===== config.mk =====
export PLATFORM = asap7
export DESIGN_NAME = sync_frame_parser_flat
export DESIGN_NICKNAME = d
export VERILOG_FILES = /design/src/rtl/sync_frame_parser_if.sv /design/src/rtl/sync_frame_parser.sv /design/src/flat_wrapper.sv
export SDC_FILE = /design/constraint.sdc
export NUM_CORES = 1
export LEC_CHECK = 0
export ABC_CLOCK_PERIOD_IN_PS = 400
export BUFFER_PORTS_ARGS = -buffer_cell BUFx2_ASAP7_75t_R
export CORE_ASPECT_RATIO = 0.9
export CORE_MARGIN = 2
export CORE_UTILIZATION = 56
export CORNER = TC
export CTS_CLUSTER_SIZE = 20
export DETAILED_ROUTE_END_ITERATION = 8
export PLACE_DENSITY_LB_ADDON = 0.15
export SLEW_MARGIN = 10
export SYNTH_ARGS = -nofsm -noshare
export SYNTH_HDL_FRONTEND = slang
export SYNTH_SLANG_ARGS = --single-unit

===== constraint.sdc =====
# times in ps, capacitances in fF
create_clock -name clk -period 400 [get_ports clk]
set_clock_uncertainty 20 [all_clocks]
set_input_delay 40 -clock clk [delete_from_list [all_inputs] [get_ports clk]]
set_output_delay 40 -clock clk [all_outputs]
set_load 10 [all_outputs]

===== src/rtl/sync_frame_parser_if.sv =====
// Byte-stream bundle for sync_frame_parser: upstream input stream plus
// downstream payload stream, both valid/ready handshakes.
// slave  : the parser side (consumes in_*, produces out_*).
// master : the environment side (produces in_*, consumes out_*).
interface sync_frame_parser_if;
   logic       in_valid;
   logic [7:0] in_data;
   logic       in_ready;
   logic       out_valid;
   logic [7:0] out_data;
   logic       out_last;
   logic       out_ready;

   modport slave (
      input  in_valid,
      input  in_data,
      input  out_ready,
      output in_ready,
      output out_valid,
      output out_data,
      output out_last
   );

   modport master (
      output in_valid,
      output in_data,
      output out_ready,
      input  in_ready,
      input  out_valid,
      input  out_data,
      input  out_last
   );
endinterface


===== src/rtl/sync_frame_parser.sv =====
// sync_frame_parser: hunts for SYNC_BYTE, reads a length byte L, forwards
// L payload bytes through a single output register (out_last on the L-th),
// then optionally checks an XOR checksum byte.
// Optional feature macro: SYNC_FRAME_PARSER_CHECKSUM_EN
//   defined   -> CSUM state and running XOR checksum; err_code 10 on mismatch.
//   undefined -> frame_ok pulses right after the L-th payload byte.
module sync_frame_parser #(
   parameter logic [7:0]  SYNC_BYTE = 8'hAA,
   parameter int unsigned MAX_LEN   = 16
) (
   input  logic                   clk,
   input  logic                   rst,
   sync_frame_parser_if.slave     bus,
   output logic                   frame_ok,
   output logic                   frame_err,
   output logic [1:0]             err_code,
   output logic [15:0]            frame_count
);

   localparam logic [7:0] MAX_LEN_B = MAX_LEN[7:0];

`ifdef SYNC_FRAME_PARSER_CHECKSUM_EN
   typedef enum logic [1:0] {HUNT, LEN, PAYLOAD, CSUM} state_t;
`else
   typedef enum logic [1:0] {HUNT, LEN, PAYLOAD} state_t;
`endif

   state_t     state;
   logic [7:0] remain;
   logic       accept;
`ifdef SYNC_FRAME_PARSER_CHECKSUM_EN
   logic [7:0] csum;
`endif

   // Upstream is always accepted outside PAYLOAD; inside PAYLOAD only when the
   // output register is free or draining this cycle.
   always_comb begin
      bus.in_ready = 1'b0;
      if (!rst)
         bus.in_ready = (state != PAYLOAD) || !bus.out_valid || bus.out_ready;
      accept = bus.in_valid && bus.in_ready;
   end

   // Frame FSM with registered payload output, status pulses and counters.
   always_ff @(posedge clk or posedge rst) begin
      if (rst) begin
         state         <= HUNT;
         remain        <= '0;
         bus.out_valid <= 1'b0;
         bus.out_data  <= '0;
         bus.out_last  <= 1'b0;
         frame_ok      <= 1'b0;
         frame_err     <= 1'b0;
         err_code      <= '0;
         frame_count   <= '0;
`ifdef SYNC_FRAME_PARSER_CHECKSUM_EN
         csum          <= '0;
`endif
      end else begin
         frame_ok  <= 1'b0;
         frame_err <= 1'b0;

         // A pending payload byte drains independently of the frame state.
         if (bus.out_valid && bus.out_ready)
            bus.out_valid <= 1'b0;

         case (state)
            HUNT: begin
               if (accept && bus.in_data == SYNC_BYTE)
                  state <= LEN;
            end

            LEN: begin
               if (accept) begin
                  if (bus.in_data == 8'd0 || bus.in_data > MAX_LEN_B) begin
                     frame_err <= 1'b1;
                     err_code  <= 2'b01;
                     state     <= HUNT;
                  end else begin
                     remain <= bus.in_data;
`ifdef SYNC_FRAME_PARSER_CHECKSUM_EN
                     csum   <= bus.in_data;
`endif
                     state  <= PAYLOAD;
                  end
               end
            end

            PAYLOAD: begin
               if (accept) begin
                  bus.out_valid <= 1'b1;
                  bus.out_data  <= bus.in_data;
                  bus.out_last  <= (remain == 8'd1);
                  remain        <= remain - 8'd1;
`ifdef SYNC_FRAME_PARSER_CHECKSUM_EN
                  csum          <= csum ^ bus.in_data;
                  if (remain == 8'd1)
                     state <= CSUM;
`else
                  if (remain == 8'd1) begin
                     frame_ok    <= 1'b1;
                     err_code    <= 2'b00;
                     frame_count <= frame_count + 16'd1;
                     state       <= HUNT;
                  end
`endif
               end
            end

`ifdef SYNC_FRAME_PARSER_CHECKSUM_EN
            CSUM: begin
               if (accept) begin
                  if (bus.in_data == csum) begin
                     frame_ok    <= 1'b1;
                     err_code    <= 2'b00;
                     frame_count <= frame_count + 16'd1;
                  end else begin
                     frame_err <= 1'b1;
                     err_code  <= 2'b10;
                  end
                  state <= HUNT;
               end
            end
`endif

            default: state <= HUNT;
         endcase
      end
   end

endmodule


===== src/flat_wrapper.sv =====
// flat-port wrapper written by rule: the top's interface ports become plain ports
module sync_frame_parser_flat 
#(
   parameter logic [7:0]  SYNC_BYTE = 8'hAA,
   parameter int unsigned MAX_LEN   = 16
)
  (clk, rst, frame_ok, frame_err, err_code, frame_count, bus_in_valid, bus_in_data, bus_out_ready, bus_in_ready, bus_out_valid, bus_out_data, bus_out_last);
  sync_frame_parser_if bus_i ();
  input  logic clk;
  input  logic rst;
  output logic frame_ok;
  output logic frame_err;
  output logic [1:0] err_code;
  output logic [15:0] frame_count;
  input wire logic [$bits(bus_i.in_valid)-1:0] bus_in_valid;
  input wire logic [$bits(bus_i.in_data)-1:0] bus_in_data;
  input wire logic [$bits(bus_i.out_ready)-1:0] bus_out_ready;
  output wire logic [$bits(bus_i.in_ready)-1:0] bus_in_ready;
  output wire logic [$bits(bus_i.out_valid)-1:0] bus_out_valid;
  output wire logic [$bits(bus_i.out_data)-1:0] bus_out_data;
  output wire logic [$bits(bus_i.out_last)-1:0] bus_out_last;
  assign bus_i.in_valid = bus_in_valid;
  assign bus_i.in_data = bus_in_data;
  assign bus_i.out_ready = bus_out_ready;
  assign bus_in_ready = bus_i.in_ready;
  assign bus_out_valid = bus_i.out_valid;
  assign bus_out_data = bus_i.out_data;
  assign bus_out_last = bus_i.out_last;
  sync_frame_parser #(.SYNC_BYTE(SYNC_BYTE), .MAX_LEN(MAX_LEN)) u_core (.clk(clk), .rst(rst), .bus(bus_i), .frame_ok(frame_ok), .frame_err(frame_err), .err_code(err_code), .frame_count(frame_count));
endmodule

[After elaboration in Yosys (flattened, before gate mapping)]
Cells that the tools add are included.
Widths: inputs -> output; s select.
Word-level totals
  register bits: 40
  bits of input ports: 12
  output and inout port bits: 31
  word-level logic and storage cells: 61
Cells by class
  add/sub/neg operators: 2
  $lt $le $gt $ge: 1
  eq/ne operators: 11
  muxes and demuxes: 23
  reduce and logical (&&, ||, !) cells: 15
Operator list (number)
  $mux 8: 3
  $add 16x1->16 const B: 1
  $pmux 8 s2: 1
  $mux 2: 7
  $mux 1: 10
  $ne 2x1->1 const B: 5
  $eq 8x1->1 const B: 1
  $eq 8x8->1 const B: 1
  $gt 8x5->1 const B: 1
  $logic_not 8->1: 1
  $reduce_and 4->1: 2
  $sub 8x1->8 const B: 1
  $pmux 2 s3: 1
  $reduce_and 5->1: 1
  $ne 2x2->1 const B: 2
  $pmux 2 s2: 1
  $logic_and 1x1->1: 3
  $logic_or 1x1->1: 3
  $reduce_and 3->1: 1
  $eq 2x1->1 const B: 1
  $eq 2x2->1 const B: 1
  $logic_not 2->1: 1
  $reduce_and 2->1: 1
  $reduce_bool 2->1: 1
  $logic_not 1->1: 1

[Longest topological paths before layout]
Gate-level depths: netlist of run 1.
  word-level depth: 8
  depth in mapped cells: 8
  mapped depth without buffers: 5

[Worst setup path before layout of run 1]
No wires, ideal clock.
  path type: input to register
  from: in rst
  to: reg u_core.frame_count[4]
  setup time: 8.6 ps
  arrival time: 359.2 ps
  setup slack: 12.2 ps
  stages on the path: 5
  cell sequence: INVx1 -> AND5x1 -> AND4x1 -> AND3x1 -> XNOR2x2
Between the ends
  cells in the longest elaborated chain, start to end: 3
RTL lines
  from (decl): line flat_wrapper.sv:10  | input logic rst;
  $mux 1: line sync_frame_parser.sv:39  | if (!rst)
  $logic_and 1x1->1: line sync_frame_parser.sv:41  | accept = bus.in_valid && bus.in_ready;
  $reduce_and 3->1 (no line)
  to (signal assigned): line sync_frame_parser.sv:103  | frame_count <= frame_count + 16'd1;
  to (decl): line sync_frame_parser.sv:17  | output logic [15:0] frame_count
Every way passes these cells.
A chain may end at the register's enable or synchronous reset.

[Worst setup path in the final report of run 1]
  from: in rst
  to: out bus_in_ready
Between the ends
  cells in the longest elaborated chain, start to end: 1
RTL lines
  $mux 1: line sync_frame_parser.sv:39
  to (decl): line flat_wrapper.sv:18  | output wire logic [$bits(bus_i.in_ready)-1:0] bus_in_ready;
Every way passes these cells.

==> results_dict.tcl, run 1 <==
set metrics [dict create \
    place.gp.congestion 0.553 \
    critical_path_arrival_ps 289 \
    die_area_um2 130 \
    synth_area_per_cell_um2 0.146 \
    grt-ovfl-total 0 \
    syn2layout_area_growth_pct 23.4 \
    clk_pin_slew_worst_paths_ps 34 \
    fin_setup_tns_ps 0 \
    viasPerCell 6.26 \
    cp_cell_sequence "BUFx2 > BUFx2 > BUFx2 > INVx1 > BUFx3 > OA21x2 > BUFx2" \
    leakage_uw 0.0285 \
    layout_common_cells "BUFx2 (57), INVx1 (43), DFFASRHQNx1 (39), TIEHIx1 (39), OA21x2 (13)" \
    final_common_cell "BUFx2" \
    grt_pass1_wl_um 958 \
    drt-initial-drc-count 78 \
    cp_slowest_cell "BUFx3" \
    dp_hpwl_um 462 \
    cts_root_buf "BUFx2" \
    place_area_um2 36.4 \
    cp-start-kind "input port" \
    vdd_drop_max_uv 1750 \
    portBuffers 41 \
    reg2reg_slack_ps 65 \
    n_fill_cell 289 \
    worstSetupPathType "in2out" \
    hold_viol 0 \
    ys_ff_latch 39 \
    core_um2 52.1 \
    wl_per_cell_um 1.66 \
    finalCritPeriodShare 0.872 \
    final_max_slew_viol_count 0 \
    initial_core_util 0.589 \
    cp.required_ps 340 \
    yosysWarningCount 1 \
    grt_usage 0.0564 \
    hold_class "in2reg" \
    drt-total-wl_um 589 \
    fmaxAchievable_ghz 2.87 \
    row_count 25 \
    vias 2217 \
    clock_latency_ps 54 \
    clk_path_buf_depth 2 \
    yosysSeqAreaShare 0.481 \
    cp_common_cell "BUFx2" \
    grt_pass1_vias 1917 \
    io_pins 43 \
    setup_viol 0 \
    endpoint_kind "output port" \
    fin_area_um2 37.9 \
    clkSinkCount 39 \
    period_needed_ps 349 \
    netlist_area_um2 30.7 \
    yosysUniqueCellTypes 33 \
    status "finished, final reports clean" \
    diodes 0 \
    drc 0 \
    slew-limit-headroom 0.662 \
    worst_pin_slew_ps 108 \
    tritoncts "done" \
    die_w_um 11.8 \
    p_per_area_nw_per_um2 5710 \
    postCtsSetupBuffers 0 \
    postRouteAntennaNets 0 \
    cts_buffers 5 \
    slowest_delay_ps 63 \
    max_cap_viol_count 0 \
    syn_inst 210 \
    first_pass_iters 2 \
    crit_path_max_fanout 33 \
    htree_levels 2 \
    nets 315 \
    drive_above_1_share 0.342 \
    rsz0062_at_grt "no" \
    die_y_um 11.0 \
    grt_max_degree 34 \
]
==> sequential cells by signal (all words and copies together) (netlist names) <==
signal,count
u_core.frame_ok,1
u_core.state,2
u_core.frame_err,1
u_core.frame_count,16
u_core.err_code,1
u_core.remain,8
u_core.bus.out_last,1
u_core.bus.out_valid,1
u_core.bus.out_data,8
==> worst max-delay path: cells and delay by family <==
family / cells / cell delay (ps)
buffers and inverters: 6 / 194
AOI/OAI and AO/OA: 1 / 36
==> final cells by class <==
class,count,area (um2),share of cell area
timing repair buffer,54,3.98,0.105
clock buffer,7,0.642,0.0169
inverter,44,1.95,0.0516
clock inverter,1,0.0875,0.00231
tie,40,1.75,0.0462
tap,50,1.46,0.0385
multi-input combinational,119,13.2,0.349
sequential,39,14.8,0.390
==> cell usage after synthesis (all sizes together) <==
master,instances,area share
AND2,6,0.017
AND3,6,0.017
AND4,6,0.020
AND5,2,0.0076
AO21,8,0.023
AO22,2,0.0085
AO221,1,0.0047
AO32,2,0.0076
AOI21,2,0.0076
AOI22,4,0.019
BUF,6,0.021
DFFASRHQN,39,0.48
INV,44,0.064
NAND2,12,0.034
NOR2,6,0.019
NOR3,1,0.0052
OA21,13,0.043
OA22,1,0.0047
OAI21,2,0.0076
OAI22,3,0.014
OR2,7,0.024
OR3,8,0.023
OR4,7,0.024
OR5,4,0.015
TIEHI,1,0.0014
TIELO,1,0.0014
XNOR2,16,0.085
==> logic make-up (layout without fill, tap and decap cells) <==
family / count (synthesis) / count (layout) / synth area share
simple gates: 65 / 65 / 0.206
buf+inv: 50 / 106 / 0.0850
flops: 39 / 39 / 0.481
compound gates: 38 / 38 / 0.140
xor+xnor: 16 / 16 / 0.0854
other cells: 2 / 40 / 0.00285
==> through the flow <==
step                 util  std cells  setup WS, ps  hold slack, ps  total power [uW]
floorplan               -        248          12.2            29.2               141
global placement    0.699        336          74.2            40.3               153
detailed placement  0.699        336          69.9            40.6               153
CTS                 0.724        352          56.7           0.211               217
global route        0.727        354          40.5            1.69               224
finish              0.727        354          51.2            6.07               216
==> layer usage <==
layer,vias to the layer above,wire (um),part of all wire,GRT usage
M1,830,-,-,-
M2,1172,214,0.36,0.133
M3,181,270,0.46,0.101
M4,34,73,0.12,0.0207
M5,0,30,0.051,0.0234
M6,0,0,0,0
M7,-,0,0,0
==> report_power, final <==
group | internal [uW] | switching (uW) | total [uW]
clock network | 26.8 | 38.1 | 64.8
logic | 17.9 | 38.2 | 56.0
registers | 91.0 | 4.63 | 95.6
==> path summary, 6_finish.rpt <==
kind,startpoint,end,depth (start not counted)
max,rst,bus_in_ready,7
min,bus_in_data[3],u_core.remain[3]$_DFFE_PP0P_,3
max reg2reg,u_core.bus.out_valid$_DFF_PP0_,u_core.frame_count[15]$_DFFE_PP0P_,5
min reg2reg,u_core.remain[5]$_DFFE_PP0P_,u_core.remain[5]$_DFFE_PP0P_,1
max in group asynchronous,rst,u_core.frame_count[2]$_DFFE_PP0P_,5
min in group asynchronous,rst,u_core.bus.out_data[4]$_DFFE_PP0P_,4
==> timing repair <==
action / in CTS / in global routing
endpoints found under the hold margin: 13 / 2
gates resized for setup: 0 / 0
hold buffers: 8 / 2
Note: power is estimated with default switching activity, not from simulation.
==> inputs of run 2 (changes only) <==
==> constraint.sdc (replaced) <==
# times in ps, capacitances in fF
create_clock -name clk -period 400 [get_ports clk]
set_clock_uncertainty 20 [all_clocks]
set_input_delay 20 -clock clk [delete_from_list [all_inputs] [get_ports clk]]
set_output_delay 20 -clock clk [all_outputs]
set_load 10 [all_outputs]
==> results_dict.tcl, run 2 (synthesis results as in run 1) <==
set metrics [dict create \
    fmaxAchievable_ghz 2.99 \
    finalCritPeriodShare 0.836 \
    cts_root_buf "BUFx2" \
    holdWs_ps 1.90 \
    drt-initial-drc-count 65 \
    place.gp.congestion 0.562 \
    routed-wl-m3_um 288 \
    critical_path_arrival_ps 350 \
    final_max_slew_viol_count 0 \
    layout_common_cells "BUFx2 (65), INVx1 (43), DFFASRHQNx1 (39), TIEHIx1 (39), OA21x2 (13)" \
    grt-ovfl-total 0 \
    setup_viol 0 \
    diodes 0 \
    grt_max_degree 34 \
    clkSinkCount 39 \
    htree_levels 2 \
    row_count 25 \
    io_pins 43 \
    grt_pass1_wl_um 971 \
    worstSetupPathType "reg2reg" \
    cp_cell_sequence "NOR2x2 > OR5x1 > OR4x1 > OR5x1 > XNOR2x1" \
    wl_per_cell_um 1.68 \
    portBuffers 41 \
    dp_hpwl_um 463 \
    core_um2 52.1 \
    cp.required_ps 415 \
    drt-m2-wl_um 214 \
    first_pass_iters 3 \
    vdd_drop_max_uv 1690 \
    viasPerCell 6.14 \
    die_area_um2 130 \
    drc 0 \
    max_cap_viol_count 0 \
    rsz0062_at_grt "no" \
    nets 324 \
    drt-total-wl_um 608 \
    period_needed_ps 334 \
    crit_path_max_fanout 10 \
    hold_viol 0 \
    cp-start-kind "flop" \
    endpoint_kind "flop" \
    p_per_area_nw_per_um2 5380 \
    leakage_uw 0.0288 \
    tritoncts "done" \
    largest_register_ffs 16 \
    die_w_um 11.8 \
    worst_pin_slew_ps 96.7 \
    largest-register "u_core.frame_count" \
    clock_latency_ps 54 \
    grt_usage 0.0571 \
    die_y_um 11.0 \
    slew-limit-headroom 0.698 \
    dr_wl_m4_um 75 \
    slowest_delay_ps 76 \
    initial_core_util 0.589 \
    drive_above_1_share 0.359 \
    status "finished, final reports clean" \
    cts_buffers 5 \
    clk_pin_slew_worst_paths_ps 37 \
    vias 2223 \
    clk_path_buf_depth 2 \
    syn2layout_area_growth_pct 24.8 \
    fin_setup_tns_ps 0 \
    final_common_cell "BUFx2" \
    hold_class "in2reg" \
    grt_pass1_vias 1936 \
    cp_slowest_cell "DFFASRHQNx1" \
    top_regs "u_core.frame_count: 16 flops, u_core.bus.out_data: 8 flops, u_core.remain: 8 flops" \
    cp_common_cell "OR5x1" \
    postRouteAntennaNets 0 \
]
-- run 2: cell types whose count changed in the layout (fill, tap and decap cells not counted) --
cell / delta
BUFx2: +8
BUFx10: -1
INVx3: +1
-- run 2: report_power, final --
group	total, uW	switching [uW]	internal, uW
Clock	53.0	37.9	15.1
Combinational	57.8	38.8	19.0
Sequential	95.5	4.55	91.0
-- run 2: metrics by stage --
step / cell area, um2 / cells / power (uW) / utilization / setup slack [ps]
floorplan: 32.4 / 248 / 141 / - / 32.2
global placement: 36.4 / 336 / 153 / 0.699 / 75.6
detailed placement: 36.4 / 336 / 153 / 0.699 / 69.8
CTS: 38.3 / 362 / 207 / 0.736 / 66.1
global route: 38.3 / 362 / 213 / 0.736 / 57.4
finish: 38.3 / 362 / 206 / 0.736 / 65.7
-- run 2: final timing paths --
| check | from | to | cells after the start | slack [ps] |
|---|---|---|---|---|
| setup / recovery | u_core.bus.out_valid$_DFF_PP0_ | u_core.frame_count[15]$_DFFE_PP0P_ | 5 | 66 |
| min in group asynchronous | rst | u_core.state[0]$_DFFE_PP0P_ | 5 | 10 |
| hold reg to reg | u_core.remain[5]$_DFFE_PP0P_ | u_core.remain[5]$_DFFE_PP0P_ | 1 | 38 |
| setup reg to reg | u_core.bus.out_valid$_DFF_PP0_ | u_core.frame_count[15]$_DFFE_PP0P_ | 5 | 66 |
| max in group asynchronous | rst | u_core.frame_count[15]$_DFFE_PP0P_ | 5 | 299 |
| hold / removal | bus_in_data[4] | u_core.remain[4]$_DFFE_PP0P_ | 4 | 2 |
-- run 2: worst max-delay path: cells and delay by family, from the launching register on --
family | cells | cell delay, ps
simple gates | 4 | 203
flops | 1 | 76
xor+xnor | 1 | 15
-- run 2: routing by layer --
layer	vias up	track usage	share of wire
M7	-	0	0
M6	0	0	0
M5	0	0.0228	0.049
M4	32	0.0204	0.12
M3	170	0.107	0.47
M2	1174	0.130	0.35
M1	847	-	-
-- run 2: what timing repair did --
| action | in CTS | in global routing |
|---|---|---|
| gates resized for setup | 0 | 0 |
| endpoints found under the hold margin | 24 | 0 |
| hold buffers | 19 | 0 |
| setup buffers | 0 | 0 |
-- run 2: cell type report --
type                       count  area [um2]
sequential                    39        14.8
fill                         262        13.8
multi-input combinational    119        13.2
timing repair buffer          63        4.64
inverter                      44        1.95
tie                           40        1.75
tap                           50        1.46
clock buffer                   5       0.365
clock inverter                 2       0.160
==> inputs of run 3 (changes only) <==
--- a/config.mk
+++ b/config.mk
@@ -5,7 +5,7 @@
 export SDC_FILE = /design/constraint.sdc
 export NUM_CORES = 1
 export LEC_CHECK = 0
-export ABC_CLOCK_PERIOD_IN_PS = 400
+export ABC_CLOCK_PERIOD_IN_PS = 310
 export BUFFER_PORTS_ARGS = -buffer_cell BUFx2_ASAP7_75t_R
 export CORE_ASPECT_RATIO = 0.9
 export CORE_MARGIN = 2
==> constraint.sdc (replaced) <==
# times in ps, capacitances in fF
create_clock -name clk -period 310 [get_ports clk]
set_clock_uncertainty 20 [all_clocks]
set_input_delay 15.5 -clock clk [delete_from_list [all_inputs] [get_ports clk]]
set_output_delay 15.5 -clock clk [all_outputs]
set_load 10 [all_outputs]
==> results_dict.tcl, run 3 (synthesis results as in run 1) <==
set metrics [dict create \
    endpoint_kind "flop" \
    pwr-share-seq 0.424 \
    first_pass_iters 3 \
    cts_buffers 5 \
    cp_cell_sequence "NOR2x2 > OR5x1 > OR4x1 > BUFx6f > OR3x1 > XNOR2x2" \
    diodes 0 \
    cp.required_ps 328 \
    io_pins 43 \
    rsz0062_at_grt "yes" \
    drt-initial-drc-count 81 \
    cpLargestDelayFamily "simple AND/OR/NAND/NOR gates" \
    m4_usage 0.0213 \
    postRouteAntennaNets 0 \
    drive_above_1_share 0.423 \
    tritoncts "done" \
    largest-register "u_core.frame_count" \
    clock_latency_ps 55 \
    status "complete, but fails checks" \
    vias 2442 \
    largest_register_ffs 16 \
    htree_levels 2 \
    use_m3 0.121 \
    clk_path_buf_depth 2 \
    slowest_delay_ps 78 \
    die_y_um 11.0 \
    grt_max_degree 22 \
    wl_per_cell_um 1.66 \
    setup_viol 3 \
    drt-total-wl_um 652 \
    hold_class "in2reg" \
    p_total_uw 288 \
    worst_pin_slew_ps 62.7 \
    drt-m2-wl_um 235 \
    place.gp.congestion 0.574 \
    cts_root_buf "BUFx2" \
    vdd_drop_max_uv 2340 \
    die_area_um2 130 \
    critical_path_arrival_ps 332 \
    layout_common_cells "BUFx2 (70), INVx1 (42), DFFASRHQNx1 (39), TIEHIx1 (39), BUFx3 (26)" \
    cp-start-kind "flop" \
    grt_busiest_layer "M2" \
    fmaxAchievable_ghz 3.19 \
    fin_setup_tns_ps -8.10 \
    dp_hpwl_um 500 \
    leakage_uw 0.0346 \
    routed-wl-m3_um 321 \
    clkSinkCount 39 \
    finalCritPeriodShare 1.01 \
    violations "setup timing" \
    final_common_cell "BUFx2" \
    grt_pass1_vias 2228 \
    sw_frac_of_total 0.379 \
    grt_use_m2 0.141 \
    max_cap_viol_count 0 \
    core_um2 52.1 \
    drc 0 \
    syn2layout_area_growth_pct 34.5 \
    crit_path_max_fanout 7 \
    critPathBufInv 1 \
    row_count 25 \
    clk_pin_slew_worst_paths_ps 39 \
    initial_core_util 0.589 \
    viasPerCell 6.21 \
    top_regs "u_core.frame_count: 16 flops, u_core.bus.out_data: 8 flops, u_core.remain: 8 flops" \
    grt-ovfl-total 0 \
    combPwrFrac 0.279 \
    power_frac_clock 0.296 \
    final_max_slew_viol_count 0 \
    grt_usage 0.0617 \
    cp_slowest_cell "DFFASRHQNx1" \
    layout_setup_ws_ps -3.58 \
    grt_pass1_wl_um 1060 \
    period_needed_ps 314 \
    p_per_area_nw_per_um2 6970 \
    dr_wl_m4_um 77 \
    portBuffers 41 \
    slew-limit-headroom 0.804 \
    worstSetupPathType "reg2reg" \
    p_int_uw 179 \
    nets 354 \
    die_w_um 11.8 \
    p_switching_uw 109 \
    hold_viol 0 \
]
## run 3: cell types whose count changed in the layout (fill, tap and decap cells not counted), sizes merged
cell  change
BUF      +31
## run 3: final cells by class
cell class | count | area (um2)
clock buffers | 6 | 0.569
clock inverters | 2 | 0.175
fillers | 265 | 10.8
inverters | 44 | 1.97
multi-input cells | 119 | 13.3
flip-flops and latches | 39 | 14.8
well taps | 50 | 1.46
tie cells | 40 | 1.75
repair buffers | 93 | 7.30
## run 3: worst register-to-register path: stages, from the launching register on
cell and delay (ps):
DFFASRHQNx1 78, NOR2x2 16, OR5x1 52, OR4x1 46, BUFx6f 26, OR3x1 31
XNOR2x2 29
## run 3: timing repair
action / in CTS / in global routing
gates resized for setup: 1 / 1
hold buffers: 24 / 1
pin swaps: 0 / 2
endpoints found under the setup margin: 4 / 7
setup buffers: 5 / 1
hold endpoints to repair: 57 / 1
## run 3: worst paths after layout
path,from,to,slack (ps),depth (start not counted)
worst max-delay path,u_core.bus.out_valid$_DFF_PP0_,u_core.frame_count[13]$_DFFE_PP0P_,-4,6
worst min-delay path,bus_in_data[7],u_core.bus.out_data[7]$_DFFE_PP0P_,2,4
worst max register to register,u_core.bus.out_valid$_DFF_PP0_,u_core.frame_count[13]$_DFFE_PP0P_,-4,6
worst min register to register,u_core.frame_count[15]$_DFFE_PP0P_,u_core.frame_count[15]$_DFFE_PP0P_,45,2
max in group asynchronous,rst,u_core.remain[4]$_DFFE_PP0P_,224,6
min in group asynchronous,rst,u_core.state[0]$_DFFE_PP0P_,3,5
## run 3: routing by layer
| metal | part of all wire | vias up |
|---|---|---|
| M1 | - | 907 |
| M2 | 0.36 | 1316 |
| M3 | 0.49 | 181 |
| M4 | 0.12 | 38 |
| M5 | 0.028 | 0 |
| M6 | 0 | 0 |
| M7 | 0 | - |
## run 3: power by group through the flow
stage          clock [uW]  sequential (uW)  combinational [uW]
2_1_floorplan           0              127                55.9
5_1_grt              90.2              123                84.1
4_1_cts              86.1              122                80.2
3_5_place_dp            0              126                74.7
6_report             85.3              122                80.5
3_3_place_gp            0              126                74.4
## run 3: per-stage QoR
step | cell area, um2 | cells | hold WS, ps | utilization | setup WS (ps)
floorplan | 32.4 | 248 | 4.71 | - | -16.9
global placement | 38.1 | 354 | 29.3 | 0.732 | 9.01
detailed placement | 38.1 | 354 | 29.3 | 0.732 | 2.43
CTS | 41.1 | 391 | 0.373 | 0.788 | -1.55
global route | 41.3 | 393 | 0.352 | 0.792 | -7.50
finish | 41.3 | 393 | 1.57 | 0.792 | -3.58
